[config.mk]
export PLATFORM = asap7
export DESIGN_NAME = ili_spi_byte_tx_flat
export DESIGN_NICKNAME = d
export VERILOG_FILES = /design/src/rtl/ili_pkg.sv /design/src/rtl/ili_spi_byte_tx_if.sv /design/src/rtl/ili_spi_tick_gen.sv /design/src/rtl/ili_spi_byte_tx.sv /design/src/flat_wrapper.sv
export SDC_FILE = /design/constraint.sdc
export NUM_CORES = 1
export LEC_CHECK = 0
export BUFFER_PORTS_ARGS = -buffer_cell BUFx2_ASAP7_75t_R
export CAP_MARGIN = 20
export CORE_MARGIN = 0.5
export CORE_UTILIZATION = 25
export CORNER = TC
export DETAILED_ROUTE_END_ITERATION = 8
export GPL_TIMING_DRIVEN = 0
export PLACE_DENSITY = 0.45
export SETUP_SLACK_MARGIN = 30.0
export SLEW_MARGIN = 20
export SYNTH_ARGS = -nofsm -noshare
export SYNTH_HDL_FRONTEND = slang
export SYNTH_HIERARCHICAL = 1
export SYNTH_MINIMUM_KEEP_SIZE = 0
export SYNTH_SLANG_ARGS = --single-unit
[constraint.sdc]
# times in ps, capacitances in fF
create_clock -name clk -period 680 [get_ports clk]
set_input_delay 136 -clock clk [delete_from_list [all_inputs] [get_ports clk]]
set_output_delay 136 -clock clk [all_outputs]
set_load 0.5 [all_outputs]
[src/rtl/ili_pkg.sv]
// Shared ILI9341 link package: FSM encoding and link-wide constants.
// Imported by the SPI byte transmitter and the init/pixel sequencers.
package ili_pkg;

  typedef enum logic [1:0] {
    IDLE,
    SETUP,
    SHIFT,
    HOLD
  } ili_state_e;

  localparam logic LOW  = 1'b0;
  localparam logic HIGH = 1'b1;
  localparam logic OFF  = 1'b0;
  localparam logic ON   = 1'b1;

  localparam int ILI_WORD_W = 8;

  localparam logic [ILI_WORD_W-1:0] NO_DATA = '0;

endpackage

[src/rtl/ili_spi_byte_tx_if.sv]
// Send/done handshake plus display SPI pins of the byte transmitter.
// master: sequencer side (drives i_*); slave: transmitter (drives o_*).
interface ili_spi_byte_tx_if
  import ili_pkg::*;
#(
  parameter int DATA_W = ILI_WORD_W
);

  logic              i_send;
  logic [DATA_W-1:0] i_data;
  logic              i_dc;
  logic              o_busy;
  logic              o_sent;
  logic              o_sclk;
  logic              o_mosi;
  logic              o_dc;
  logic              o_cs;

  modport master (
    output i_send, i_data, i_dc,
    input  o_busy, o_sent, o_sclk,
    input  o_mosi, o_dc, o_cs
  );

  modport slave (
    input  i_send, i_data, i_dc,
    output o_busy, o_sent, o_sclk,
    output o_mosi, o_dc, o_cs
  );

endinterface

[src/rtl/ili_spi_tick_gen.sv]
// SCLK half-period tick: counts CLK_DIV-1 down to 0 while en is high.
// Ports: clk, rst (async low), en, tick (now), tick_next (next cycle).
module ili_spi_tick_gen
  import ili_pkg::*;
#(
  parameter int CLK_DIV = 4
) (
  input  logic clk,
  input  logic rst,
  input  logic en,
  output logic tick,
  output logic tick_next
);

  localparam logic [7:0] RELOAD = 8'(CLK_DIV - 1);

  logic [7:0] cnt;
  logic [7:0] cnt_nxt;

  assign tick = en && (cnt == 8'd0);

  always_comb begin
    cnt_nxt = RELOAD;
    if (en && cnt != 8'd0)
      cnt_nxt = cnt - 8'd1;
  end

  // Assumes en stays high; only consulted mid-transfer.
  assign tick_next = (cnt_nxt == 8'd0);

  always_ff @(posedge clk or negedge rst) begin
    if (!rst)
      cnt <= RELOAD;
    else
      cnt <= cnt_nxt;
  end

endmodule

[src/rtl/ili_spi_byte_tx.sv]
// ILI9341 SPI byte transmitter: mode 0, MSB first, CS low, done pulse.
// Ports: clk, rst (async low), bus (slave). Option: ILI_SPI_BURST_EN.
module ili_spi_byte_tx
  import ili_pkg::*;
#(
  parameter int CLK_DIV = 4,
  parameter int DATA_W  = ILI_WORD_W
) (
  input  logic               clk,
  input  logic               rst,
  ili_spi_byte_tx_if.slave   bus
);

  localparam int BW = (DATA_W > 1) ? $clog2(DATA_W) : 1;

  ili_state_e        state;
  logic [DATA_W-1:0] shreg;
  logic [BW-1:0]     bit_cnt;
  logic              tick;
  logic              tick_next;

  ili_spi_tick_gen #(
    .CLK_DIV (CLK_DIV)
  ) u_tick (
    .clk       (clk),
    .rst       (rst),
    .en        (state != IDLE),
    .tick      (tick),
    .tick_next (tick_next)
  );

  always_ff @(posedge clk or negedge rst) begin
    if (!rst) begin
      state      <= IDLE;
      shreg      <= NO_DATA;
      bit_cnt    <= '0;
      bus.o_busy <= OFF;
      bus.o_sent <= OFF;
      bus.o_sclk <= LOW;
      bus.o_mosi <= LOW;
      bus.o_dc   <= HIGH;
      bus.o_cs   <= HIGH;
    end else begin
      bus.o_sent <= OFF;
      unique case (state)
        IDLE: begin
          bus.o_cs   <= HIGH;
          bus.o_sclk <= LOW;
          if (bus.i_send) begin
            shreg      <= bus.i_data;
            bus.o_mosi <= bus.i_data[DATA_W-1];
            bus.o_dc   <= bus.i_dc;
            bus.o_cs   <= LOW;
            bus.o_busy <= ON;
            state      <= SETUP;
          end
        end
        SETUP: begin
          if (tick) begin
            bit_cnt <= BW'(DATA_W - 1);
            state   <= SHIFT;
          end
        end
        SHIFT: begin
          if (tick) begin
            if (!bus.o_sclk) begin
              bus.o_sclk <= HIGH;
            end else begin
              bus.o_sclk <= LOW;
              if (bit_cnt != '0) begin
                shreg      <= {shreg[DATA_W-2:0], 1'b0};
                bus.o_mosi <= shreg[DATA_W-2];
                bit_cnt    <= bit_cnt - 1'b1;
              end else begin
                state      <= HOLD;
                // CLK_DIV = 1: HOLD is a single tick cycle
                bus.o_sent <= tick_next;
              end
            end
          end
        end
        HOLD: begin
          if (!tick) begin
            // raise o_sent so it lands on the tick cycle
            bus.o_sent <= tick_next;
          end else begin
`ifdef ILI_SPI_BURST_EN
            if (bus.i_send) begin
              shreg      <= bus.i_data;
              bus.o_mosi <= bus.i_data[DATA_W-1];
              bus.o_dc   <= bus.i_dc;
              bit_cnt    <= BW'(DATA_W - 1);
              state      <= SHIFT;
            end else begin
              bus.o_cs   <= HIGH;
              bus.o_busy <= OFF;
              state      <= IDLE;
            end
`else
            bus.o_cs   <= HIGH;
            bus.o_busy <= OFF;
            state      <= IDLE;
`endif
          end
        end
        default: state <= IDLE;
      endcase
    end
  end

endmodule

[src/flat_wrapper.sv]
// flat-port wrapper written by rule: the top's interface ports become plain ports
module ili_spi_byte_tx_flat import ili_pkg::*;
#(
  parameter int CLK_DIV = 4,
  parameter int DATA_W  = ILI_WORD_W
)
  (clk, rst, bus_i_send, bus_i_data, bus_i_dc, bus_o_busy, bus_o_sent, bus_o_sclk, bus_o_mosi, bus_o_dc, bus_o_cs);
  ili_spi_byte_tx_if #(.DATA_W(DATA_W)) bus_i ();
  input  logic clk;
  input  logic rst;
  input wire logic [$bits(bus_i.i_send)-1:0] bus_i_send;
  input wire logic [$bits(bus_i.i_data)-1:0] bus_i_data;
  input wire logic [$bits(bus_i.i_dc)-1:0] bus_i_dc;
  output wire logic [$bits(bus_i.o_busy)-1:0] bus_o_busy;
  output wire logic [$bits(bus_i.o_sent)-1:0] bus_o_sent;
  output wire logic [$bits(bus_i.o_sclk)-1:0] bus_o_sclk;
  output wire logic [$bits(bus_i.o_mosi)-1:0] bus_o_mosi;
  output wire logic [$bits(bus_i.o_dc)-1:0] bus_o_dc;
  output wire logic [$bits(bus_i.o_cs)-1:0] bus_o_cs;
  assign bus_i.i_send = bus_i_send;
  assign bus_i.i_data = bus_i_data;
  assign bus_i.i_dc = bus_i_dc;
  assign bus_o_busy = bus_i.o_busy;
  assign bus_o_sent = bus_i.o_sent;
  assign bus_o_sclk = bus_i.o_sclk;
  assign bus_o_mosi = bus_i.o_mosi;
  assign bus_o_dc = bus_i.o_dc;
  assign bus_o_cs = bus_i.o_cs;
  ili_spi_byte_tx #(.CLK_DIV(CLK_DIV), .DATA_W(DATA_W)) u_core (.clk(clk), .rst(rst), .bus(bus_i));
endmodule
==> results of run 1 <==
==> cell type report <==
class	instances	area [um2]
repair buffers	17	1.24
fillers	435	58.8
tie cells	26	1.14
well taps	68	1.98
flip-flops and latches	26	9.86
clock buffers	4	0.394
inverters	20	0.962
plain buffers	8	1.02
multi-input cells	95	9.90
==> sequential cells by signal (all words and copies together), names as in the netlist <==
register / count
u_core/bus.o_busy: 1
u_core/bus.o_sclk: 1
u_core/bus.o_cs: 1
u_core/u_tick/cnt: 8
u_core/state: 2
u_core/bus.o_dc: 1
u_core/bus.o_sent: 1
u_core/bus.o_mosi: 1
u_core/bit_cnt: 3
u_core/shreg: 7
==> logic make-up (layout without fill, tap and decap cells) <==
kind of cell	count (synthesis)	in the layout	synth area share
flops	26	26	0.452
other cells	2	26	0.00401
buf+inv	28	49	0.0908
simple gates	42	42	0.192
compound gates	50	50	0.239
xor+xnor	3	3	0.0220
==> worst reg2reg max path: cells and delay by family (launching register included) <==
family,cells,stage delay [ps]
buffers and inverters,3,70
flip-flops,1,69
AND/OR/NAND/NOR,3,113
AO/OA/AOI/OAI,2,62
==> layout by cell type, fill, tap and decap left out, types with 2 or more instances in the layout <==
master,synthesis,final
NAND2x1_ASAP7_75t_R,6,6
AND2x2_ASAP7_75t_R,4,4
INVx1_ASAP7_75t_R,18,18
AOI21x1_ASAP7_75t_R,3,3
BUFx2_ASAP7_75t_R,2,22
XNOR2x2_ASAP7_75t_R,2,2
DFFASRHQNx1_ASAP7_75t_R,26,26
AND4x1_ASAP7_75t_R,3,3
NOR2x1_ASAP7_75t_R,6,6
AO21x1_ASAP7_75t_R,22,22
BUFx3_ASAP7_75t_R,2,2
OA21x2_ASAP7_75t_R,14,14
AOI211x1_ASAP7_75t_R,3,3
AND3x1_ASAP7_75t_R,13,13
OAI21x1_ASAP7_75t_R,2,2
BUFx6f_ASAP7_75t_R,3,3
TIEHIx1_ASAP7_75t_R,2,26
==> power breakdown <==
group / switching, mW / internal (mW)
logic: 0.0636 / 0.0665
clock network: 0.0138 / 0.00952
registers: 0.0136 / 0.0695
==> metrics by stage <==
step	instances	hold slack [ps]
after global routing	264	59.9
final	264	57.3
after global placement	260	59.2
after floorplan	175	57.1
after CTS	264	58.2
after detailed placement	260	59.9
==> synthesized netlist by cell type (all sizes together) <==
master,count,area [um2]
AND2,4,0.350
AND3,13,1.14
AND4,4,0.423
AND5,2,0.408
AO21,23,2.03
AO22,1,0.131
AO32,1,0.117
AOI21,3,0.350
AOI211,3,0.525
AOI22,1,0.146
BUF,8,1.02
DFFASRHQN,26,9.86
INV,20,0.962
NAND2,7,0.671
NOR2,6,0.525
NOR3,1,0.160
OA21,14,1.43
OA211,1,0.117
OAI21,2,0.233
OAI22,1,0.146
OR2,1,0.117
OR3,2,0.190
OR4,2,0.219
TIEHI,2,0.0875
XNOR2,2,0.321
XOR2,1,0.160
==> final timing paths <==
path | slack, ps | endpoint | start
min | 57 | u_core/bit_cnt[2] | u_core/bit_cnt[2]
max in group asynchronous | 520 | u_core/bus.o_dc | rst
max | 351 | u_core/bit_cnt[1] | u_core/state[0]
min reg2reg | 57 | u_core/bit_cnt[2] | u_core/bit_cnt[2]
max reg2reg | 351 | u_core/bit_cnt[1] | u_core/state[0]
min in group asynchronous | 98 | u_core/bit_cnt[2] | rst
==> metal layers <==
| metal | up-vias | track usage | routed length (um) |
|---|---|---|---|
| M7 | - | 0 | 0 |
| M6 | 0 | 0 | 0 |
| M5 | 0 | 0.0156 | 8 |
| M4 | 13 | 0.0109 | 17 |
| M3 | 38 | 0.0840 | 180 |
| M2 | 849 | 0.120 | 191 |
| M1 | 579 | - | - |
==> results.sh, run 1 <==
export IMPL_post_route_min_period_ps=329
export IMPL_insertion_delay_of_the_later_clocked_pin_in_the_worst_skew_pair_ps=52
export IMPL_cts_num_sinks=26
export IMPL_critPathArrivalTime_ps=366
export IMPL_antenna_violating_nets_post_route=0
export IMPL_port_buffers=17
export IMPL_route_detailed_vias_per_inst=5.60
export IMPL_clock_fmax_ghz=3.04
export IMPL_rows=34
export IMPL_grt_first_pass_wirelength_um=644
export IMPL_post_cts_resize_count=0
export IMPL_cts_made_buffers=3
export IMPL_final_hold_violation_count=0
export IMPL_ys_ff_latch=26
export IMPL_dpl_cell_area_um2=26.1
export IMPL_worst_setup_hold_path_clk_slew_ps=47
export IMPL_timing_setup_critical_path_class="flip-flop to flip-flop"
export IMPL_total_power_mw=0.237
export IMPL_post_place_ws_ps=351
export IMPL_finalSetupViolCount=0
export IMPL_die_w_um=10.3
export IMPL_diodes=0
export IMPL_synthesis_instances=151
export IMPL_routed_via_count=1479
export IMPL_cts_max_path_buffers=2
export IMPL_worst_path_max_fanout=10
export IMPL_maxSlewViolCount=0
export IMPL_drive_gt1_frac=0.306
export IMPL_drt_iter0_markers=20
export IMPL_pin_count_of_the_biggest_net_entering_global_routing=27
export IMPL_worst_path_largest_cell_delay_ps=69
export IMPL_core_area_um2=85.3
export IMPL_timing_hold_worst_path_depth=1
export IMPL_timing_critical_path_from_type="flip-flop"
export IMPL_seq_area_frac_synth=0.452
export IMPL_root_buffer="BUFx2_ASAP7_75t_R"
export IMPL_grt_setup_unrepaired="false"
export IMPL_max_slew_worst_pin_slew_ps=125
export IMPL_wl_um=397
export IMPL_grt_overflow=0
export IMPL_status="finished clean"
export IMPL_cp_data_required_time_ps=717
export IMPL_synth_distinct_cells=37
export IMPL_timing_critical_path_cells="BUFx2 -> NAND2x1 -> AND3x1 -> BUFx6f -> INVx2 -> OR4x1 -> AO32x1 -> AOI22x1"
export IMPL_avgSynthCellArea_um2=0.145
export IMPL_design_portCount=18
export IMPL_timing_clock_skew_ps=5.89
export IMPL_cts_setup_buffers=0
export IMPL_cts_tree="done"
export IMPL_pleak_nw=17.0
export IMPL_crit_cells=8
export IMPL_detailed_place_hpwl_um=275
export IMPL_route_detailed_drc=0
export IMPL_maxSlewHeadroom=0.609
export IMPL_routed_wire_length_per_instance_um=1.50
export IMPL_final_area_um2=26.5
export IMPL_setup_worst_path_end_class="flip-flop"
export IMPL_fin_setup_tns_ps=0
export IMPL_power_per_cell_area_nw_per_um2=8930
export IMPL_path_buf_inv=3
export IMPL_critical_path_slowest_cell="DFFASRHQNx1_ASAP7_75t_R"
export IMPL_finalWorstSetupSlack_ps=351
export IMPL_number_of_global_route_vias_before_repair=1345
export IMPL_post_synthesis_to_final_layout_area_growth_pct=21.4
export IMPL_cts_htree_levels=1
export IMPL_yosys_warnings=34
export IMPL_worst_path_dominant_cell_family="simple AND/OR/NAND/NOR gates"
export IMPL_worst_r2r_cell_count=8
export IMPL_grt_use_total=0.0469
export IMPL_cts_stage_hold_buffer_count=0
export IMPL_cap_violations=0
export IMPL_synth_area_um2=21.8
export IMPL_gpl_final_weighted_congestion=0.495
export IMPL_layout_core_utilization=0.311
export IMPL_timing_final_crit_share=0.484
export IMPL_die_height_um=10.3
export IMPL_initial_core_util=0.256
export IMPL_layout_nets=209
export IMPL_die_area_um2=107
export IMPL_peakVddDrop_uv=1570
export IMPL_firstDrtPassIters=3
export IMPL_hold_class="flip-flop to flip-flop"
Note: power is estimated with default switching activity, not from simulation.
==> inputs of run 2 (changes only) <==
--- a/config.mk
+++ b/config.mk
@@ -5,6 +5,7 @@
 export SDC_FILE = /design/constraint.sdc
 export NUM_CORES = 1
 export LEC_CHECK = 0
+export ABC_AREA = 1
 export BUFFER_PORTS_ARGS = -buffer_cell BUFx2_ASAP7_75t_R
 export CAP_MARGIN = 20
 export CORE_MARGIN = 0.5
@@ -12,7 +13,7 @@
 export CORNER = TC
 export DETAILED_ROUTE_END_ITERATION = 8
 export GPL_TIMING_DRIVEN = 0
-export PLACE_DENSITY = 0.45
+export PLACE_DENSITY = 0.44
 export SETUP_SLACK_MARGIN = 30.0
 export SLEW_MARGIN = 20
 export SYNTH_ARGS = -nofsm -noshare
==> constraint.sdc (replaced) <==
# times in ps, capacitances in fF
create_clock -name clk -period 310 [get_ports clk]
set_input_delay 62 -clock clk [delete_from_list [all_inputs] [get_ports clk]]
set_output_delay 62 -clock clk [all_outputs]
set_load 0.5 [all_outputs]
==> results.sh, run 2 <==
export IMPL_clock_fmax_ghz=3.52
export IMPL_cts_max_path_buffers=2
export IMPL_cts_stage_hold_buffer_count=0
export IMPL_finalSetupViolCount=0
export IMPL_insertion_delay_of_the_later_clocked_pin_in_the_worst_skew_pair_ps=53
export IMPL_die_w_um=11.1
export IMPL_critPathArrivalTime_ps=319
export IMPL_synthArstFlopShare=1.00
export IMPL_pin_count_of_the_biggest_net_entering_global_routing=27
export IMPL_post_place_ws_ps=-16.6
export IMPL_layout_nets=276
export IMPL_peakVddDrop_uv=3430
export IMPL_die_area_um2=123
export IMPL_yosys_warnings=34
export IMPL_drive_gt1_frac=0.281
export IMPL_synth_top_cell_area_share=0.386
export IMPL_maxSlewViolCount=0
export IMPL_post_synthesis_to_final_layout_area_growth_pct=29.3
export IMPL_timing_final_crit_share=0.917
export IMPL_firstDrtPassIters=2
export IMPL_cts_htree_levels=1
export IMPL_synthFlopType="DFFASRHQNx1_ASAP7_75t_R"
export IMPL_reg_largest_list="u_core/u_tick/cnt (8), u_core/shreg (7), u_core/bit_cnt (3)"
export IMPL_avgSynthCellArea_um2=0.132
export IMPL_synth_top_cells_by_area="DFFASRHQNx1_ASAP7_75t_R (39%), OAI21x1_ASAP7_75t_R (12%), NOR2x1_ASAP7_75t_R (8.2%)"
export IMPL_grt_setup_unrepaired="true"
export IMPL_timing_setup_critical_path_class="flip-flop to flip-flop"
export IMPL_cts_made_buffers=3
export IMPL_placedCellCount=308
export IMPL_seq_area_frac_synth=0.386
export IMPL_port_buffers=17
export IMPL_final_hold_violation_count=0
export IMPL_synthesis_instances=193
export IMPL_post_route_min_period_ps=284
export IMPL_setup_worst_path_end_class="flip-flop"
export IMPL_drt_iter0_markers=27
export IMPL_pleak_nw=24.2
export IMPL_routed_wire_length_per_instance_um=1.37
export IMPL_routed_via_count=1710
export IMPL_max_slew_worst_pin_slew_ps=127
export IMPL_rows=37
export IMPL_timing_clock_skew_ps=4.65
export IMPL_route_detailed_vias_per_inst=5.07
export IMPL_power_per_cell_area_nw_per_um2=18600
export IMPL_wl_um=461
export IMPL_status="finished clean"
export IMPL_cts_num_sinks=26
export IMPL_initial_core_util=0.255
export IMPL_cts_tree="done"
export IMPL_whs_ps=19.5
export IMPL_design_portCount=18
export IMPL_layout_core_utilization=0.329
export IMPL_timing_critical_path_from_type="flip-flop"
export IMPL_worst_setup_hold_path_clk_slew_ps=50
export IMPL_synth_area_um2=25.6
export IMPL_cp_data_required_time_ps=345
export IMPL_grt_overflow=0
export IMPL_gpl_final_weighted_congestion=0.502
export IMPL_hold_class="input port to async pin"
export IMPL_diodes=0
export IMPL_antenna_violating_nets_post_route=0
export IMPL_layout_commonest_cell="INVx1_ASAP7_75t_R"
export IMPL_maxSlewHeadroom=0.603
export IMPL_ys_ff_latch=26
export IMPL_number_of_flip_flops_in_the_largest_register=8
export IMPL_finalWorstSetupSlack_ps=25.7
export IMPL_synth_largest_area_cell="DFFASRHQNx1_ASAP7_75t_R"
export IMPL_grt_use_total=0.0496
export IMPL_finalNonFillerCells=337
export IMPL_worst_path_max_fanout=7
export IMPL_synth_distinct_cells=28
export IMPL_layout_cells_most_common_list="INVx1_ASAP7_75t_R (31), OAI21x1_ASAP7_75t_R (27), DFFASRHQNx1_ASAP7_75t_R (26), TIEHIx1_ASAP7_75t_R (26)"
export IMPL_root_buffer="BUFx2_ASAP7_75t_R"
export IMPL_die_height_um=11.1
export IMPL_most_frequent_cells_after_synthesis="INVx1_ASAP7_75t_R (32), OAI21x1_ASAP7_75t_R (27), DFFASRHQNx1_ASAP7_75t_R (26)"
export IMPL_route_detailed_drc=0
export IMPL_synth_most_common_cell="INVx1_ASAP7_75t_R"
export IMPL_grt_first_pass_wirelength_um=779
export IMPL_number_of_global_route_vias_before_repair=1702
export IMPL_detailed_place_hpwl_um=330
export IMPL_core_area_um2=100
export IMPL_cap_violations=0
export IMPL_top_register="u_core/u_tick/cnt"
==> run 2: changes by cell type in the layout (fill, tap and decap cells not counted), sizes merged, moves of 3 or more <==
| cell | delta |
|---|---|
| BUF | +23 |
| INV | +17 |
| AND3 | -10 |
| OA21 | -14 |
| NAND2 | +19 |
| NOR3 | +3 |
| AO21 | -11 |
| NOR2 | +23 |
| NAND3 | +5 |
| AND4 | -4 |
| AOI211 | -3 |
| AOI21 | +5 |
| OAI21 | +25 |
==> run 2: power breakdown <==
part / switching, mW / leakage, nW / total [mW] / internal [mW]
Sequential: 0.0245 / 4.34 / 0.171 / 0.146
Combinational: 0.231 / 19.6 / 0.399 / 0.168
Clock: 0.0340 / 0.281 / 0.0455 / 0.0116
Total: 0.289 / 24.2 / 0.615 / 0.326
==> run 2: cells by family (layout without fill, tap and decap cells) <==
family,count (synthesis),after routing,share of synthesized area
other,2,26,0.00342
DFF,26,26,0.386
buffers and inverters,43,89,0.100
and+or+nand+nor,74,74,0.304
AOI/OAI and AO/OA,48,48,0.207
==> run 2: metrics by stage <==
stage / setup TNS (ps) / power (mW) / area [um2]
2_1_floorplan: 0 / 0.476 / 26.7
3_3_place_gp: -106 / 0.516 / 30.1
3_5_place_dp: -110 / 0.516 / 30.1
4_1_cts: 0 / 0.615 / 32.4
5_1_grt: 0 / 0.646 / 33.0
6_report: 0 / 0.615 / 33.0
==> run 2: final timing paths <==
path | from | to | slack, ps | cells past startpoint
max in group asynchronous | rst | u_core/u_tick/cnt[1] | 226 | 1
min | rst | u_core/bit_cnt[1] | 19 | 1
max | u_core/u_tick/cnt[0] | u_core/shreg[1] | 26 | 11
min in group clk | bus_i_dc | u_core/bus.o_dc | 20 | 2
max reg2reg | u_core/u_tick/cnt[0] | u_core/shreg[1] | 26 | 11
min reg2reg | u_core/bus.o_mosi | u_core/bus.o_mosi | 63 | 3
==> run 2: cell type report <==
type | instances | area (um2)
Fill cell | 495 | 67.3
Multi-Input combinational cell | 122 | 13.3
Sequential cell | 26 | 9.86
Timing Repair Buffer | 42 | 3.66
Tap cell | 74 | 2.16
Inverter | 36 | 1.72
Tie cell | 26 | 1.14
Buffer | 7 | 0.919
Clock buffer | 3 | 0.219
Clock inverter | 1 | 0.0729
==> run 2: worst max-delay path: stages, from the launching register on <==
cell and delay (ps):
DFFASRHQNx1_ASAP7_75t_R 68, BUFx6f_ASAP7_75t_R 21, NAND2x2_ASAP7_75t_R 11, NOR2x2_ASAP7_75t_R 14, AND3x1_ASAP7_75t_R 28, BUFx6f_ASAP7_75t_R 20, NOR2x2_ASAP7_75t_R 12, NOR2x2_ASAP7_75t_R 20
INVx2_ASAP7_75t_R 13, NOR2x2_ASAP7_75t_R 17, NAND2x2_ASAP7_75t_R 22, OAI21x1_ASAP7_75t_R 17
==> run 2: repair_timing <==
action / 4_1_cts / 5_1_grt
gates resized for setup: 4 / 0
setup buffers: 18 / 7
hold endpoints to repair: 0 / 0
endpoints found under the setup margin: 15 / 12
pin swaps: 7 / 6
==> run 2: routing by layer <==
metal / routed length, um / GRT usage
M5: 5 / 0.0112
M4: 18 / 0.0115
M2: 210 / 0.118
M6: 0 / 0
M3: 226 / 0.100
M7: 0 / 0
==> inputs of run 3 (changes only) <==
--- a/config.mk
+++ b/config.mk
@@ -13,7 +13,7 @@
 export CORNER = TC
 export DETAILED_ROUTE_END_ITERATION = 8
 export GPL_TIMING_DRIVEN = 0
-export PLACE_DENSITY = 0.44
+export PLACE_DENSITY = 0.45
 export SETUP_SLACK_MARGIN = 30.0
 export SLEW_MARGIN = 20
 export SYNTH_ARGS = -nofsm -noshare
==> constraint.sdc (replaced) <==
# times in ps, capacitances in fF
create_clock -name clk -period 350 [get_ports clk]
set_input_delay 70 -clock clk [delete_from_list [all_inputs] [get_ports clk]]
set_output_delay 70 -clock clk [all_outputs]
set_load 0.5 [all_outputs]
==> results.sh, run 3 (synthesized netlist as in run 2, its figures left out) <==
export IMPL_crit_reg2reg_capture="u_core/shreg[5]"
export IMPL_ff_latch_area_um2=9.86
export IMPL_routed_via_count=1649
export IMPL_layout_nets=265
export IMPL_path_buf_inv=3
export IMPL_worst_path_max_fanout=8
export IMPL_die_w_um=11.1
export IMPL_post_route_min_period_ps=303
export IMPL_antenna_violating_nets_post_route=0
export IMPL_detailed_place_hpwl_um=323
export IMPL_clock_fmax_ghz=3.30
export IMPL_timing_critical_path_cells="BUFx12f -> NAND2x2 -> AND3x1 -> BUFx6f -> NOR2x2 -> NOR2x2 -> INVx1 -> NOR2x1 -> NAND2x2 -> OAI21x1"
export IMPL_drt_m2_wl_um=208
export IMPL_internal_pwr_total_mw=0.271
export IMPL_critical_path_reg2reg_startpoint="u_core/state[0]"
export IMPL_cts_num_sinks=26
export IMPL_final_hold_violation_count=0
export IMPL_cp_data_required_time_ps=384
export IMPL_timing_clock_skew_ps=7.02
export IMPL_pin_count_of_the_biggest_net_entering_global_routing=27
export IMPL_timing_final_crit_share=0.867
export IMPL_gpl_final_weighted_congestion=0.484
export IMPL_die_height_um=11.1
export IMPL_cap_violations=0
export IMPL_power_per_cell_area_nw_per_um2=16400
export IMPL_worstSetupEndpoint="u_core/shreg[5]"
export IMPL_fin_setup_tns_ps=0
export IMPL_initial_core_util=0.255
export IMPL_worst_setup_hold_path_clk_slew_ps=46
export IMPL_pleak_nw=21.5
export IMPL_timing_setup_critical_path_class="flip-flop to flip-flop"
export IMPL_design_portCount=18
export IMPL_worst_path_largest_cell_delay_ps=76
export IMPL_multiInputGateArea_um2=13.0
export IMPL_firstDrtPassIters=2
export IMPL_n_fill_cell=493
export IMPL_detailroute_wirelength_m4_um=18
export IMPL_power_combinational_fraction=0.617
export IMPL_setup_worst_path_end_class="flip-flop"
export IMPL_number_of_global_route_vias_before_repair=1597
export IMPL_grt_setup_unrepaired="false"
export IMPL_routed_wire_length_per_instance_um=1.36
export IMPL_maxSlewHeadroom=0.597
export IMPL_timing_critical_path_from_type="flip-flop"
export IMPL_peakVddDrop_uv=3220
export IMPL_hold_class="input port to flip-flop"
export IMPL_rows=37
export IMPL_grt_overflow=0
export IMPL_cts_made_buffers=3
export IMPL_route_detailed_drc=0
export IMPL_maxSlewViolCount=0
export IMPL_p_seq_frac=0.307
export IMPL_drt_iter0_markers=25
export IMPL_cts_max_path_buffers=2
export IMPL_net_sw_frac=0.477
export IMPL_root_buffer="BUFx2_ASAP7_75t_R"
export IMPL_cts_tree="done"
export IMPL_p_sw_mw=0.247
export IMPL_insertion_delay_of_the_later_clocked_pin_in_the_worst_skew_pair_ps=54
export IMPL_cts_stage_hold_buffer_count=0
export IMPL_critPathArrivalTime_ps=338
export IMPL_max_slew_worst_pin_slew_ps=129
export IMPL_worst_path_dominant_cell_family="simple AND/OR/NAND/NOR gates"
export IMPL_total_power_mw=0.518
export IMPL_reg_largest_list="u_core/u_tick/cnt (8), u_core/shreg (7), u_core/bit_cnt (3)"
export IMPL_route_detailed_vias_per_inst=5.06
export IMPL_finalSetupViolCount=0
export IMPL_clkPwrFrac=0.076
export IMPL_port_buffers=17
export IMPL_layout_cells_most_common_list="INVx1_ASAP7_75t_R (32), OAI21x1_ASAP7_75t_R (27), DFFASRHQNx1_ASAP7_75t_R (26), TIEHIx1_ASAP7_75t_R (26), NOR2x1_ASAP7_75t_R (24)"
export IMPL_post_synthesis_to_final_layout_area_growth_pct=23.6
export IMPL_cts_htree_levels=1
export IMPL_die_area_um2=123
export IMPL_grt_first_pass_wirelength_um=755
export IMPL_number_of_flip_flops_in_the_largest_register=8
export IMPL_critical_path_slowest_cell="DFFASRHQNx1_ASAP7_75t_R"
export IMPL_status="finished clean"
export IMPL_top_register="u_core/u_tick/cnt"
export IMPL_core_area_um2=100
export IMPL_diodes=0
export IMPL_worst_r2r_cell_count=10
export IMPL_crit_cells=10
export IMPL_grt_use_total=0.0478
export IMPL_drive_gt1_frac=0.234
export IMPL_r2r_setup_slack_ps=47
export IMPL_layout_commonest_cell="INVx1_ASAP7_75t_R"
export IMPL_wl_um=443
export IMPL_start_point_of_the_critical_path="u_core/state[0]"
export IMPL_m3WireLength_um=210
run 3: worst min-delay path by stage:
stage                     cells past startpoint                end  slack, ps         startpoint
after global routing                          2    u_core/bus.o_dc         25           bus_i_dc
after floorplan                               0    u_core/bus.o_cs         43                rst
final                                         2    u_core/bus.o_dc         29           bus_i_dc
after CTS                                     2    u_core/bus.o_dc         26           bus_i_dc
after detailed placement                      3  u_core/bus.o_mosi         67  u_core/bus.o_mosi
after global placement                        3  u_core/bus.o_mosi         66  u_core/bus.o_mosi
run 3: worst register-to-register path, stage by stage (launching register included):
cell and delay, ps:
DFFASRHQNx1_ASAP7_75t_R 76, BUFx12f_ASAP7_75t_R 28, NAND2x2_ASAP7_75t_R 21, AND3x1_ASAP7_75t_R 30
BUFx6f_ASAP7_75t_R 22, NOR2x2_ASAP7_75t_R 15, NOR2x2_ASAP7_75t_R 14, INVx1_ASAP7_75t_R 10
NOR2x1_ASAP7_75t_R 21, NAND2x2_ASAP7_75t_R 25, OAI21x1_ASAP7_75t_R 23
run 3: layout make-up:
cell class,count,share of cell area
clock buffer,3,0.00693
clock inverter,1,0.00231
sequential,26,0.312
buffer,7,0.0291
tie,26,0.0360
multi-input combinational,122,0.413
timing repair buffer,31,0.0780
tap,74,0.0683
inverter,36,0.0540
run 3: through the flow:
stage | cells | hold slack, ps | util | setup slack [ps] | instance area (um2)
floorplan | 217 | 43.3 | - | 36.8 | 26.6
global placement | 308 | 66.0 | 0.299 | 14.8 | 30.0
detailed placement | 308 | 66.9 | 0.299 | 12.9 | 30.0
CTS | 317 | 26.1 | 0.306 | 33.2 | 30.7
global route | 326 | 25.4 | 0.315 | 34.4 | 31.6
finish | 326 | 29.0 | 0.315 | 46.6 | 31.6
run 3: routing by layer:
| metal | up-vias | track usage | part of all wire |
|---|---|---|---|
| M7 | - | 0 | 0 |
| M6 | 0 | 0 | 0 |
| M5 | 0 | 0.00919 | 0.011 |
| M4 | 7 | 0.0151 | 0.041 |
| M3 | 30 | 0.0868 | 0.47 |
| M2 | 922 | 0.123 | 0.47 |
| M1 | 690 | - | - |
run 3: power groups by stage:
| stage | Clock [mW] | Sequential, mW | Combinational [mW] |
|---|---|---|---|
| 2_1_floorplan | 0 | 0.162 | 0.257 |
| 3_3_place_gp | 0 | 0.165 | 0.290 |
| 3_5_place_dp | 0 | 0.165 | 0.290 |
| 4_1_cts | 0.0415 | 0.159 | 0.305 |
| 5_1_grt | 0.0432 | 0.161 | 0.339 |
| 6_report | 0.0394 | 0.159 | 0.319 |
run 3: repair_timing:
item | in CTS | in global routing
setup endpoints to repair | 8 | 8
resized for setup | 0 | 1
pin swaps | 3 | 2
setup buffers | 5 | 9
